The PDK used here is IHP SG13G2 with a modified .lib file: the timing, capacitance and power values were changed, while the .lef, .gds and wire RC files are unchanged. All results below are for the modified .lib, and differ from what the original PDK gives.

[src/rtl/e3digit_to_7seg.sv]
// e3digit_to_7seg
//   Registered decoder from one excess-3 coded decimal digit to a
//   7-segment pattern plus decimal point. Invalid codes show a dash
//   (optionally with dp) and raise err.
// Parameters
//   ACTIVE_LOW   1 = invert all 8 seg bits (common-anode), 0 = active-high
//   DP_ON_ERROR  1 = light dp on invalid codes, 0 = dp always off
// Ports
//   clk    in   system clock, rising edge
//   rst_n  in   synchronous reset, active-low
//   digit  in   [3:0] XS-3 digit (d encoded as d+3)
//   seg    out  [7:0] {dp,g,f,e,d,c,b,a}, registered
//   err    out  registered invalid-code flag (never inverted)
module e3digit_to_7seg #(
  parameter bit ACTIVE_LOW  = 1'b0,
  parameter bit DP_ON_ERROR = 1'b1
) (
  input  logic       clk,
  input  logic       rst_n,
  input  logic [3:0] digit,
  output logic [7:0] seg,
  output logic       err
);

  logic [7:0] dec;
  logic       dec_err;
  logic [7:0] pol;

  // Active-high decode table; X/Z codes match no item and fall to default.
  always_comb begin
    dec     = '0;
    dec_err = 1'b0;
    case (digit)
      4'b0011: dec = 8'h3F;
      4'b0100: dec = 8'h06;
      4'b0101: dec = 8'h5B;
      4'b0110: dec = 8'h4F;
      4'b0111: dec = 8'h66;
      4'b1000: dec = 8'h6D;
      4'b1001: dec = 8'h7D;
      4'b1010: dec = 8'h07;
      4'b1011: dec = 8'h7F;
      4'b1100: dec = 8'h6F;
      default: begin
        dec     = {DP_ON_ERROR, 7'b100_0000};
        dec_err = 1'b1;
      end
    endcase
  end

  always_comb begin
    pol = ACTIVE_LOW ? ~dec : dec;
  end

  always_ff @(posedge clk) begin
    if (!rst_n) begin
      seg <= {8{ACTIVE_LOW}};
      err <= 1'b0;
    end else begin
      seg <= pol;
      err <= dec_err;
    end
  end

endmodule

[config.mk]
export PLATFORM = ihp-sg13g2
export DESIGN_NAME = e3digit_to_7seg
export DESIGN_NICKNAME = d
export VERILOG_FILES = /design/src/rtl/e3digit_to_7seg.sv
export SDC_FILE = /design/constraint.sdc
export NUM_CORES = 1
export LEC_CHECK = 0
export BUFFER_PORTS_ARGS = -buffer_cell sg13g2_buf_2
export CAP_MARGIN = 20
export CORE_AREA = 18 18 81 84
export DETAILED_ROUTE_END_ITERATION = 8
export DIE_AREA = 0 0 99 102
export LIB_FILES = /design/modified/sg13g2_stdcell_typ_1p20V_25C.lib
export PLACE_DENSITY = 0.38
export RECOVER_POWER = 50
export SLEW_MARGIN = 20
export SYNTH_ARGS = -nofsm -noshare
export SYNTH_HDL_FRONTEND = slang
export SYNTH_SLANG_ARGS = --single-unit
export TNS_END_PERCENT = 100
[constraint.sdc]
create_clock -name clk -period 0.8 [get_ports clk]
set_clock_uncertainty 0.1 [all_clocks]
set_input_delay 0.12 -clock clk [delete_from_list [all_inputs] [get_ports clk]]
set_output_delay 0.12 -clock clk [all_outputs]
set_load 0.03 [all_outputs]
[ihp-sg13g2_excerpts/config.mk]
# From ihp-sg13g2/config.mk (excerpt)
# The design's config.mk overrides what is set with ?=.
export DONT_USE_CELLS += \
sg13g2_lgcp_1 \
sg13g2_sighold \
sg13g2_slgcp_1 \
sg13g2_dfrbp_2
export IO_PLACER_V ?= Metal2
export IO_PLACER_H ?= Metal3
export MIN_ROUTING_LAYER    ?= Metal2
export MAX_ROUTING_LAYER    ?= Metal5
[ihp-sg13g2_excerpts/tech.lef]
# From ihp-sg13g2/lef/sg13g2_tech.lef (excerpt)
LAYER Metal1
  TYPE ROUTING ;
  DIRECTION HORIZONTAL ;
  PITCH 0.42 ;
  WIDTH 0.16 ;
END Metal1
LAYER Metal2
  TYPE ROUTING ;
  DIRECTION VERTICAL ;
  PITCH 0.48 ;
  WIDTH 0.20 ;
END Metal2
LAYER Metal3
  TYPE ROUTING ;
  DIRECTION HORIZONTAL ;
  PITCH 0.42 ;
  WIDTH 0.20 ;
END Metal3
LAYER Metal4
  TYPE ROUTING ;
  DIRECTION VERTICAL ;
  PITCH 0.48 ;
  WIDTH 0.20 ;
END Metal4
LAYER Metal5
  TYPE ROUTING ;
  DIRECTION HORIZONTAL ;
  PITCH 0.42 ;
  WIDTH 0.20 ;
END Metal5
# From ihp-sg13g2/lef/sg13g2_stdcell.lef (excerpt)
SITE CoreSite
  CLASS CORE ;
  SIZE 0.48 BY 3.78 ;
END CoreSite
[ihp-sg13g2_excerpts/setRC.tcl]
# From ihp-sg13g2/setRC.tcl (excerpt)
# Resistance in kohm and capacitance in pF, per um of wire. Final timing uses extracted values instead.
set_layer_rc -layer Metal2 -resistance 2.53519E-03 -capacitance 1.69121E-04
set_layer_rc -layer Metal3 -resistance 1.54329E-03 -capacitance 1.82832E-04
set_layer_rc -layer Metal4 -resistance 6.31424E-04 -capacitance 1.66454E-04
set_layer_rc -layer Metal5 -resistance 6.84051E-04 -capacitance 8.57431E-05
set_wire_rc -signal -resistance 2.07259E-03 -capacitance 1.73072E-04
set_wire_rc -clock -resistance 2.48603E-03 -capacitance 1.44812E-04
[ihp-sg13g2_excerpts/modified/cells.lib]
/* modified .lib: these are not the original PDK's values */
/* Excerpt of the modified library that the flow read. Cells: for some kinds of gate, the type with
   the most instances after synthesis. Some cells of the worst setup path after layout are included.
   Delay tables are given for some arcs of that path, cut to the rows and columns near its slews and
   loads. Of an arc's conditions, only those that set its delay on the path are kept. The other
   tables are samples, cut to their first index points. Everything else is left out. */
/* /design/modified/sg13g2_stdcell_typ_1p20V_25C.lib (modified) */
library (sg13g2_stdcell_typ_1p20V_25C) {
  delay_model : table_lookup;
  capacitive_load_unit (1,pf);
  leakage_power_unit : "1pW";
  time_unit : "1ns";
  voltage_unit : "1V";
  input_threshold_pct_fall : 50;
  input_threshold_pct_rise : 50;
  nom_voltage : 1.2;
  output_threshold_pct_fall : 50;
  output_threshold_pct_rise : 50;
  slew_lower_threshold_pct_fall : 20;
  slew_lower_threshold_pct_rise : 20;
  slew_upper_threshold_pct_fall : 80;
  slew_upper_threshold_pct_rise : 80;
  power_lut_template (POWER_7x7ds1) {
    variable_1 : input_transition_time;
    variable_2 : total_output_net_capacitance;
  }
  lu_table_template (TIMING_DELAY_7x7ds1) {
    variable_1 : input_net_transition;
    variable_2 : total_output_net_capacitance;
  }
  power_lut_template (passive_POWER_7x1ds1) {
    variable_1 : input_transition_time;
  }
  cell (sg13g2_a21oi_1) {
    area : 9.072;
    cell_leakage_power : 104.174;
    pin (Y) {
      direction : "output";
      function : "!((A1*A2)+B1)";
      timing () {
        related_pin : "A2";
        timing_sense : negative_unate;
        timing_type : combinational;
        cell_rise (TIMING_DELAY_7x7ds1) {
          index_1 ("0.0186, 0.0966, 0.174");
          index_2 ("0.001, 0.0234");
          values ( \
            "0.0478026, 0.162212", \
            "0.0723183, 0.191084", \
            "0.0871183, 0.215304" \
          );
        }
      }
      internal_power () {
        related_pin : "B1";
        rise_power (POWER_7x7ds1) {
          index_1 ("0.0186, 0.0966, 0.174");
          index_2 ("0.001, 0.0234, 0.039");
          values ( \
            "0.00231502, 0.00277691, 0.0027343", \
            "0.00225366, 0.00252001, 0.00256959", \
            "0.00241263, 0.00244099, 0.00250241" \
          );
        }
      }
    }
    pin (A1) {
      direction : "input";
      capacitance : 0.00358656;
      rise_capacitance : 0.00355324;
      fall_capacitance : 0.00361988;
    }
    pin (A2) {
      direction : "input";
      capacitance : 0.00362889;
      rise_capacitance : 0.00368403;
      fall_capacitance : 0.00357376;
    }
    pin (B1) {
      direction : "input";
      capacitance : 0.00342517;
      rise_capacitance : 0.00350907;
      fall_capacitance : 0.00334127;
    }
  }
  cell (sg13g2_a22oi_1) {
    area : 10.8486;
    pin (Y) {
      direction : "output";
      function : "!((A1*A2)+(B1*B2))";
      timing () {
        related_pin : "B2";
        timing_sense : negative_unate;
        timing_type : combinational;
        when : "(A1 * !A2)";
        cell_fall (TIMING_DELAY_7x7ds1) {
          index_1 ("0.0186, 0.0966");
          index_2 ("0.001, 0.0234");
          values ( \
            "0.0301043, 0.111802", \
            "0.0520698, 0.148265" \
          );
        }
      }
    }
    pin (A1) {
      direction : "input";
      capacitance : 0.0036933;
      rise_capacitance : 0.00366588;
      fall_capacitance : 0.00372071;
    }
    pin (A2) {
      direction : "input";
      capacitance : 0.00368387;
      rise_capacitance : 0.003745;
      fall_capacitance : 0.00362275;
    }
    pin (B1) {
      direction : "input";
      capacitance : 0.00361507;
      rise_capacitance : 0.00377831;
      fall_capacitance : 0.00345183;
    }
    pin (B2) {
      direction : "input";
      capacitance : 0.00358831;
      rise_capacitance : 0.00366376;
      fall_capacitance : 0.00351288;
    }
  }
  cell (sg13g2_and3_1) {
    area : 12.7008;
    cell_leakage_power : 165.728;
    pin (X) {
      direction : "output";
      function : "(A*B*C)";
      timing () {
        related_pin : "A";
        timing_sense : positive_unate;
        timing_type : combinational;
        cell_rise (TIMING_DELAY_7x7ds1) {
          index_1 ("0.0186, 0.0966");
          index_2 ("0.001, 0.0234, 0.039");
          values ( \
            "0.0854054, 0.157233, 0.198997", \
            "0.115615, 0.187927, 0.229966" \
          );
        }
      }
    }
    pin (A) {
      direction : "input";
      capacitance : 0.00278929;
      rise_capacitance : 0.00278146;
      fall_capacitance : 0.00279711;
    }
    pin (B) {
      direction : "input";
      capacitance : 0.00276585;
      rise_capacitance : 0.00281218;
      fall_capacitance : 0.00271952;
    }
    pin (C) {
      direction : "input";
      capacitance : 0.00277473;
      rise_capacitance : 0.00283427;
      fall_capacitance : 0.00271519;
    }
  }
  cell (sg13g2_buf_1) {
    area : 7.2576;
    cell_leakage_power : 91.5631;
    pin (X) {
      direction : "output";
      function : "A";
      timing () {
        related_pin : "A";
        timing_sense : positive_unate;
        timing_type : combinational;
        cell_fall (TIMING_DELAY_7x7ds1) {
          index_1 ("0.0186, 0.0966, 0.174");
          index_2 ("0.001, 0.0234, 0.039, 0.0648");
          values ( \
            "0.0521713, 0.106812, 0.141346, 0.198166", \
            "0.0846265, 0.140715, 0.175314, 0.23218", \
            "0.104367, 0.161829, 0.196537, 0.253554" \
          );
        }
      }
    }
    pin (A) {
      direction : "input";
      capacitance : 0.00298767;
      rise_capacitance : 0.0030264;
      fall_capacitance : 0.00294895;
    }
  }
  cell (sg13g2_dfrbpq_1) {
    area : 48.9888;
    cell_leakage_power : 382.887;
    pin (Q) {
      direction : "output";
      function : "IQ";
      timing () {
        related_pin : "CLK";
        timing_sense : non_unate;
        timing_type : rising_edge;
        cell_rise (TIMING_DELAY_7x7ds1) {
          index_1 ("0.0186, 0.0966");
          index_2 ("0.001, 0.0234");
          values ( \
            "0.143807, 0.203832", \
            "0.178372, 0.238926" \
          );
        }
      }
    }
    pin (CLK) {
      direction : "input";
      capacitance : 0.00301895;
      rise_capacitance : 0.00323659;
      fall_capacitance : 0.00276504;
      internal_power () {
        rise_power (passive_POWER_7x1ds1) {
          index_1 ("0.0186, 0.0966");
          values ( \
            "0.0159074, 0.0153511" \
          );
        }
      }
    }
    pin (D) {
      direction : "input";
      capacitance : 0.00154739;
      rise_capacitance : 0.00153639;
      fall_capacitance : 0.00155839;
    }
    pin (RESET_B) {
      direction : "input";
      capacitance : 0.00554446;
      rise_capacitance : 0.00555528;
      fall_capacitance : 0.00553543;
    }
    ff (IQ,IQN) {
      clear : "RESET_B'";
      clocked_on : "CLK";
      next_state : "D";
    }
  }
  cell (sg13g2_inv_1) {
    area : 5.4432;
    cell_leakage_power : 78.124;
    pin (Y) {
      direction : "output";
      function : "!(A)";
      timing () {
        related_pin : "A";
        timing_sense : negative_unate;
        timing_type : combinational;
        cell_rise (TIMING_DELAY_7x7ds1) {
          index_1 ("0.0186, 0.0966");
          index_2 ("0.001, 0.0234, 0.039");
          values ( \
            "0.0148066, 0.0611258, 0.0922586", \
            "0.02868, 0.0917129, 0.124086" \
          );
        }
      }
    }
    pin (A) {
      direction : "input";
      capacitance : 0.00401443;
      rise_capacitance : 0.00408688;
      fall_capacitance : 0.00394199;
    }
  }
  cell (sg13g2_nand2b_1) {
    area : 9.072;
    cell_leakage_power : 101.608;
    pin (Y) {
      direction : "output";
      function : "!(!A_N*B)";
      timing () {
        related_pin : "A_N";
        timing_sense : positive_unate;
        timing_type : combinational;
        cell_rise (TIMING_DELAY_7x7ds1) {
          index_1 ("0.0186, 0.0966");
          index_2 ("0.001, 0.0234");
          values ( \
            "0.0505272, 0.114036", \
            "0.0828779, 0.14694" \
          );
        }
      }
    }
    pin (A_N) {
      direction : "input";
      capacitance : 0.00282515;
      rise_capacitance : 0.00286285;
      fall_capacitance : 0.00278745;
    }
    pin (B) {
      direction : "input";
      capacitance : 0.00381197;
      rise_capacitance : 0.00396107;
      fall_capacitance : 0.00366287;
    }
  }
  cell (sg13g2_nor2b_1) {
    area : 9.072;
    cell_leakage_power : 117.232;
    pin (Y) {
      direction : "output";
      function : "!(A+!B_N)";
      timing () {
        related_pin : "A";
        timing_sense : negative_unate;
        timing_type : combinational;
        cell_rise (TIMING_DELAY_7x7ds1) {
          index_1 ("0.0186, 0.0966, 0.174");
          index_2 ("0.001, 0.0234");
          values ( \
            "0.0317898, 0.151279", \
            "0.0524287, 0.183024", \
            "0.0635547, 0.213122" \
          );
        }
      }
      internal_power () {
        related_pin : "B_N";
        rise_power (POWER_7x7ds1) {
          index_1 ("0.0186, 0.0966");
          index_2 ("0.001, 0.0234, 0.039");
          values ( \
            "0.00825144, 0.00856775, 0.00854516", \
            "0.00806302, 0.0084679, 0.00864507" \
          );
        }
      }
    }
    pin (A) {
      direction : "input";
      capacitance : 0.00304042;
      rise_capacitance : 0.00311728;
      fall_capacitance : 0.00296356;
    }
    pin (B_N) {
      direction : "input";
      capacitance : 0.00235657;
      rise_capacitance : 0.00238798;
      fall_capacitance : 0.00232517;
    }
  }
  cell (sg13g2_o21ai_1) {
    area : 9.072;
    cell_leakage_power : 82.316;
    pin (Y) {
      direction : "output";
      function : "!((A1+A2)*B1)";
      timing () {
        related_pin : "A1";
        timing_sense : negative_unate;
        timing_type : combinational;
        cell_rise (TIMING_DELAY_7x7ds1) {
          index_1 ("0.0186, 0.0966, 0.174");
          index_2 ("0.001, 0.0234, 0.039");
          values ( \
            "0.0675099, 0.225863, 0.334294", \
            "0.0963018, 0.258592, 0.367309", \
            "0.115023, 0.286603, 0.395717" \
          );
        }
      }
    }
    pin (A1) {
      direction : "input";
      capacitance : 0.00485503;
      rise_capacitance : 0.00498842;
      fall_capacitance : 0.00472164;
    }
    pin (A2) {
      direction : "input";
      capacitance : 0.00481046;
      rise_capacitance : 0.00507966;
      fall_capacitance : 0.00454127;
    }
    pin (B1) {
      direction : "input";
      capacitance : 0.00462187;
      rise_capacitance : 0.00475145;
      fall_capacitance : 0.00449228;
    }
  }
  cell (sg13g2_or2_1) {
    area : 9.072;
    cell_leakage_power : 91.916;
    pin (X) {
      direction : "output";
      function : "(A+B)";
      timing () {
        related_pin : "A";
        timing_sense : positive_unate;
        timing_type : combinational;
        cell_rise (TIMING_DELAY_7x7ds1) {
          index_1 ("0.0186, 0.0966, 0.174");
          index_2 ("0.001, 0.0234");
          values ( \
            "0.069331, 0.150479", \
            "0.115042, 0.196834", \
            "0.144521, 0.227383" \
          );
        }
      }
    }
    pin (A) {
      direction : "input";
      capacitance : 0.00264156;
      rise_capacitance : 0.00263145;
      fall_capacitance : 0.00265166;
    }
    pin (B) {
      direction : "input";
      capacitance : 0.00245792;
      rise_capacitance : 0.00251339;
      fall_capacitance : 0.00240244;
    }
  }
  cell (sg13g2_tiehi) {
    area : 7.2576;
    cell_leakage_power : 76.0666;
    pin (L_HI) {
      direction : "output";
      function : "1";
    }
  }
  cell (sg13g2_xor2_1) {
    area : 14.5152;
    cell_leakage_power : 186.665;
    pin (X) {
      direction : "output";
      function : "(A^B)";
      timing () {
        related_pin : "A";
        timing_sense : non_unate;
        timing_type : combinational;
        cell_rise (TIMING_DELAY_7x7ds1) {
          index_1 ("0.0186, 0.0966");
          index_2 ("0.001, 0.0234");
          values ( \
            "0.0387593, 0.12584", \
            "0.0576441, 0.147686" \
          );
        }
      }
    }
    pin (A) {
      direction : "input";
      capacitance : 0.00683687;
      rise_capacitance : 0.00691824;
      fall_capacitance : 0.00675549;
    }
    pin (B) {
      direction : "input";
      capacitance : 0.00611138;
      rise_capacitance : 0.00620796;
      fall_capacitance : 0.0060148;
    }
  }
}
# results with the modified .lib
## The excerpt's cells in the synthesized netlist

Cells by type:

| library cell | number | area (um2) |
|---|---|---|
| dfrbpq_1 | 8 | 391.9 |
| a21oi_1 | 6 | 54.4 |
| nor2b_1 | 4 | 36.3 |
| o21ai_1 | 3 | 27.2 |
| xor2_1 | 2 | 29.0 |
| and3_1 | 2 | 25.4 |
| inv_1 | 2 | 10.9 |
| a22oi_1 | 1 | 10.8 |
| nand2b_1 | 1 | 9.1 |
| or2_1 | 1 | 9.1 |
| buf_1 | 1 | 7.3 |
| tiehi | 1 | 7.3 |
| other types (6) | 6 | 63.5 |
| all cells | 38 | 682.2 |

## Worst setup path after layout, arc by arc

Extracted parasitics: loads include the wires, and delays are computed at the effective capacitance, not at the whole load.

- Kind: input-to-reg
- Arrival at the input port: 0.1200 ns

Arcs:

| library cell | arc | edge in and out | input wire delay (ns) | input transition (ns) | fanout | output load (pF) | cell delay (ns) | output arrival (ns) |
|---|---|---|---|---|---|---|---|---|
| buf_1 | A to X | fall to fall | 0.0000 | 0.0001 | 8 | 0.0393 | 0.1336 | 0.2537 |
| buf_1 | A to X | fall to fall | 0.0005 | 0.1250 | 2 | 0.0072 | 0.1074 | 0.3616 |
| nor2b_1 | A to Y | fall to rise | 0.0000 | 0.0339 | 2 | 0.0093 | 0.0809 | 0.4425 |
| a22oi_1 | B2 to Y | rise to fall | 0.0001 | 0.0843 | 2 | 0.0099 | 0.0857 | 0.5283 |
| a21oi_1 | A2 to Y | fall to rise | 0.0001 | 0.0883 | 1 | 0.0032 | 0.0812 | 0.6096 |

- Data arrival time: 0.6096 ns
- Data required time: 0.7429 ns
- Setup slack: 0.1333 ns

# results with the modified .lib
==> impl_results.md <==
* Status: complete, no violations
* Final Cell Area at 893 µm²
* Max clock buf depth at 2
* CP Max Fanout at 8
* Area delta synth->final at 30.9%
* IO buf count at 14
* Power per cell area at 1310 nW/µm²
* Critical-path top delay cell: buf_1
* Initial core utilization at 0.170
* Final nets at 71
* Final min period at 667 ps
* Psw at 0.170 mW
* Number of diodes at 0
* Mean Syn Cell Area at 18.0 µm²
* Worst-path cell chain: buf_1 -> buf_1 -> nor2b_1 -> a22oi_1 -> a21oi_1
* Highest cell delay on the worst timing path at 130 ps
* Routed vias at 301
* Slew Viols, Final at 0
* Fraction of layout cells with a size suffix above 1 at 0.270
* Iteration-0 DRC count of the detailed router at 28
* Die area at 10100 µm²
* Biggest regs: seg (8)
* First-pass GRT wire length at 1.90 mm
* Die width at 99 µm
* Max FFs per register at 8
* HPWL after DPL at 1.02 mm
* Seq cells post-synth at 8
* CTS H-tree depth at 1
* Hold crit path type: in2reg
* Internal at 0.998 mW
* Seq/Total Area, Yosys at 0.574
* Resize count post-CTS at 0
* Gr ovfl total at 0
* # IOs at 15
* Max-fanout violation count at 0
* Period utilization at 0.833
* Crit start category: input port
* Initial antenna violation count at 0
* Vias in the first global route at 314
* Num CTS Buffers at 3
* Max-cap viol count at 0
* Sequential share of power at 0.704
* Pin count of the biggest net entering global routing at 9
* Pre-CTS setup slack at 22.0 ps
* Worst vdd ir at 0.00372 V
* WL Metal2 at 585 µm
* Least-Margin Pin Slew at 167 ps
* Die Ht at 102 µm
* Count of cell types in the netlist at 18
* Max-Slew Margin vs Limit at 0.933
* Synth Cell Area at 682 µm²
* WHS Path Cells at 2
* Hold Violations, Final at 0
* Comb pwr share at 0.122
* Final WS setup at 133 ps
* WP data arrival at 610 ps
* Most flops, register: seg
* Clock share of power at 0.174
* Rows at 17
* Sw frac at 0.145
* Drt first pass iters at 2
* Drt wl/cell at 19.7 µm
* Hold EP: seg[7]
* CTS tree: done
* Critical path type: in2reg
* Yosys warning count at 1
* Core area at 4010 µm²
* Max Freq at 1500 MHz
* Post-route ant nets at 0
* Most frequent cells in the layout: buf_2 (16), dfrbpq_1 (8), tiehi (8)
* # DRC at 0
* Setup repair after global routing missed its margin: false
* Clock transition at path regs at 50 ps
* Root buf cell: buf_2
* Hold Buf Count CTS at 0
* Vias/cell at 4.78
* CP Capture Type: register
* Metal3 WL at 652 µm
* Lkg Pwr at 253 nW
* Placer Congestion at 0.476
* N_taps at 0
* Metal4 wire length at 0 µm
* Final TNS setup at 0 ps
* Commonest non-fill, non-tap cell in the layout: buf_2
* Critical path required time at 740 ps
* Num Clock Sinks at 8
* Final setup fails at 0
* Most used cell, CP: buf_1
* Cells after synthesis at 38
* Setup repair bufs after CTS at 0
* Bufs and invs on worst path at 2
* Placed cell area at 867 µm²
* Routed WL at 1.24 mm
* Family with the most delay on the worst path: buffers and inverters
* Total GRT Usage at 0.0186
* HP Start: rst_n
-- worst max path at each step --
stage                  start      to  depth (start not counted)
floorplan             seg[7]  seg[7]                          1
global placement    digit[3]  seg[0]                          5
detailed placement  digit[3]  seg[0]                          5
CTS                   seg[7]     err                          1
global route        digit[3]  seg[3]                          5
finish              digit[3]  seg[0]                          5
-- kinds of logic (layout without fill, tap and decap cells) --
family	after synthesis	count (layout)	share of synthesized area
and+or+nand+nor	12	12	0.168
AOI/OAI and AO/OA	11	11	0.157
DFF	8	8	0.574
xor gates and xnor gates	3	3	0.0638
buffers and inverters	3	21	0.0266
other	1	8	0.0106
-- per-layer routing --
layer   vias to the layer above  track usage  part of all wire
Metal5                        -            0                 0
Metal4                        0            0                 0
Metal3                        0       0.0316              0.53
Metal2                      122       0.0437              0.47
Metal1                      179            -                 -
-- synthesized netlist by cell type --
cell type  instances  area (µm²)
nor3_1             1        9.07
nor2_2             1        10.9
a22oi_1            1        10.8
xor2_1             2        29.0
buf_1              1        7.26
tiehi              1        7.26
and3_1             2        25.4
dfrbpq_1           8         392
xnor2_1            1        14.5
nand2b_1           1        9.07
or2_1              1        9.07
a221oi_1           1        14.5
inv_1              2        10.9
nand2_1            1        7.26
o21ai_1            3        27.2
a21oi_1            6        54.4
nor2b_1            4        36.3
nor2_1             1        7.26
-- final cells by class --
cell class                 instances  area (µm²)
clock buffer                       3        27.2
fill                             289        3120
inverter                           2        10.9
multi-input combinational         26         265
sequential                         8         392
tie                                8        58.1
timing repair buffer              16         140
-- metrics by stage --
step	util	power, mW	hold WS (ps)	instances
2_1_floorplan	-	0.913	105	45
3_3_place_gp	0.216	0.980	194	60
3_5_place_dp	0.216	0.977	195	60
4_1_cts	0.223	1.18	25.8	63
5_1_grt	0.223	1.21	21.2	63
6_report	0.223	1.17	29.6	63
-- power groups by stage --
stage / Clock (mW) / Combinational [mW] / Sequential [mW]
detailed placement: 0 / 0.144 / 0.833
CTS: 0.216 / 0.145 / 0.822
global route: 0.233 / 0.153 / 0.822
global placement: 0 / 0.147 / 0.833
floorplan: 0 / 0.0549 / 0.858
finish: 0.204 / 0.142 / 0.823
No activity file was read; power rests on OpenSTA's default activity.
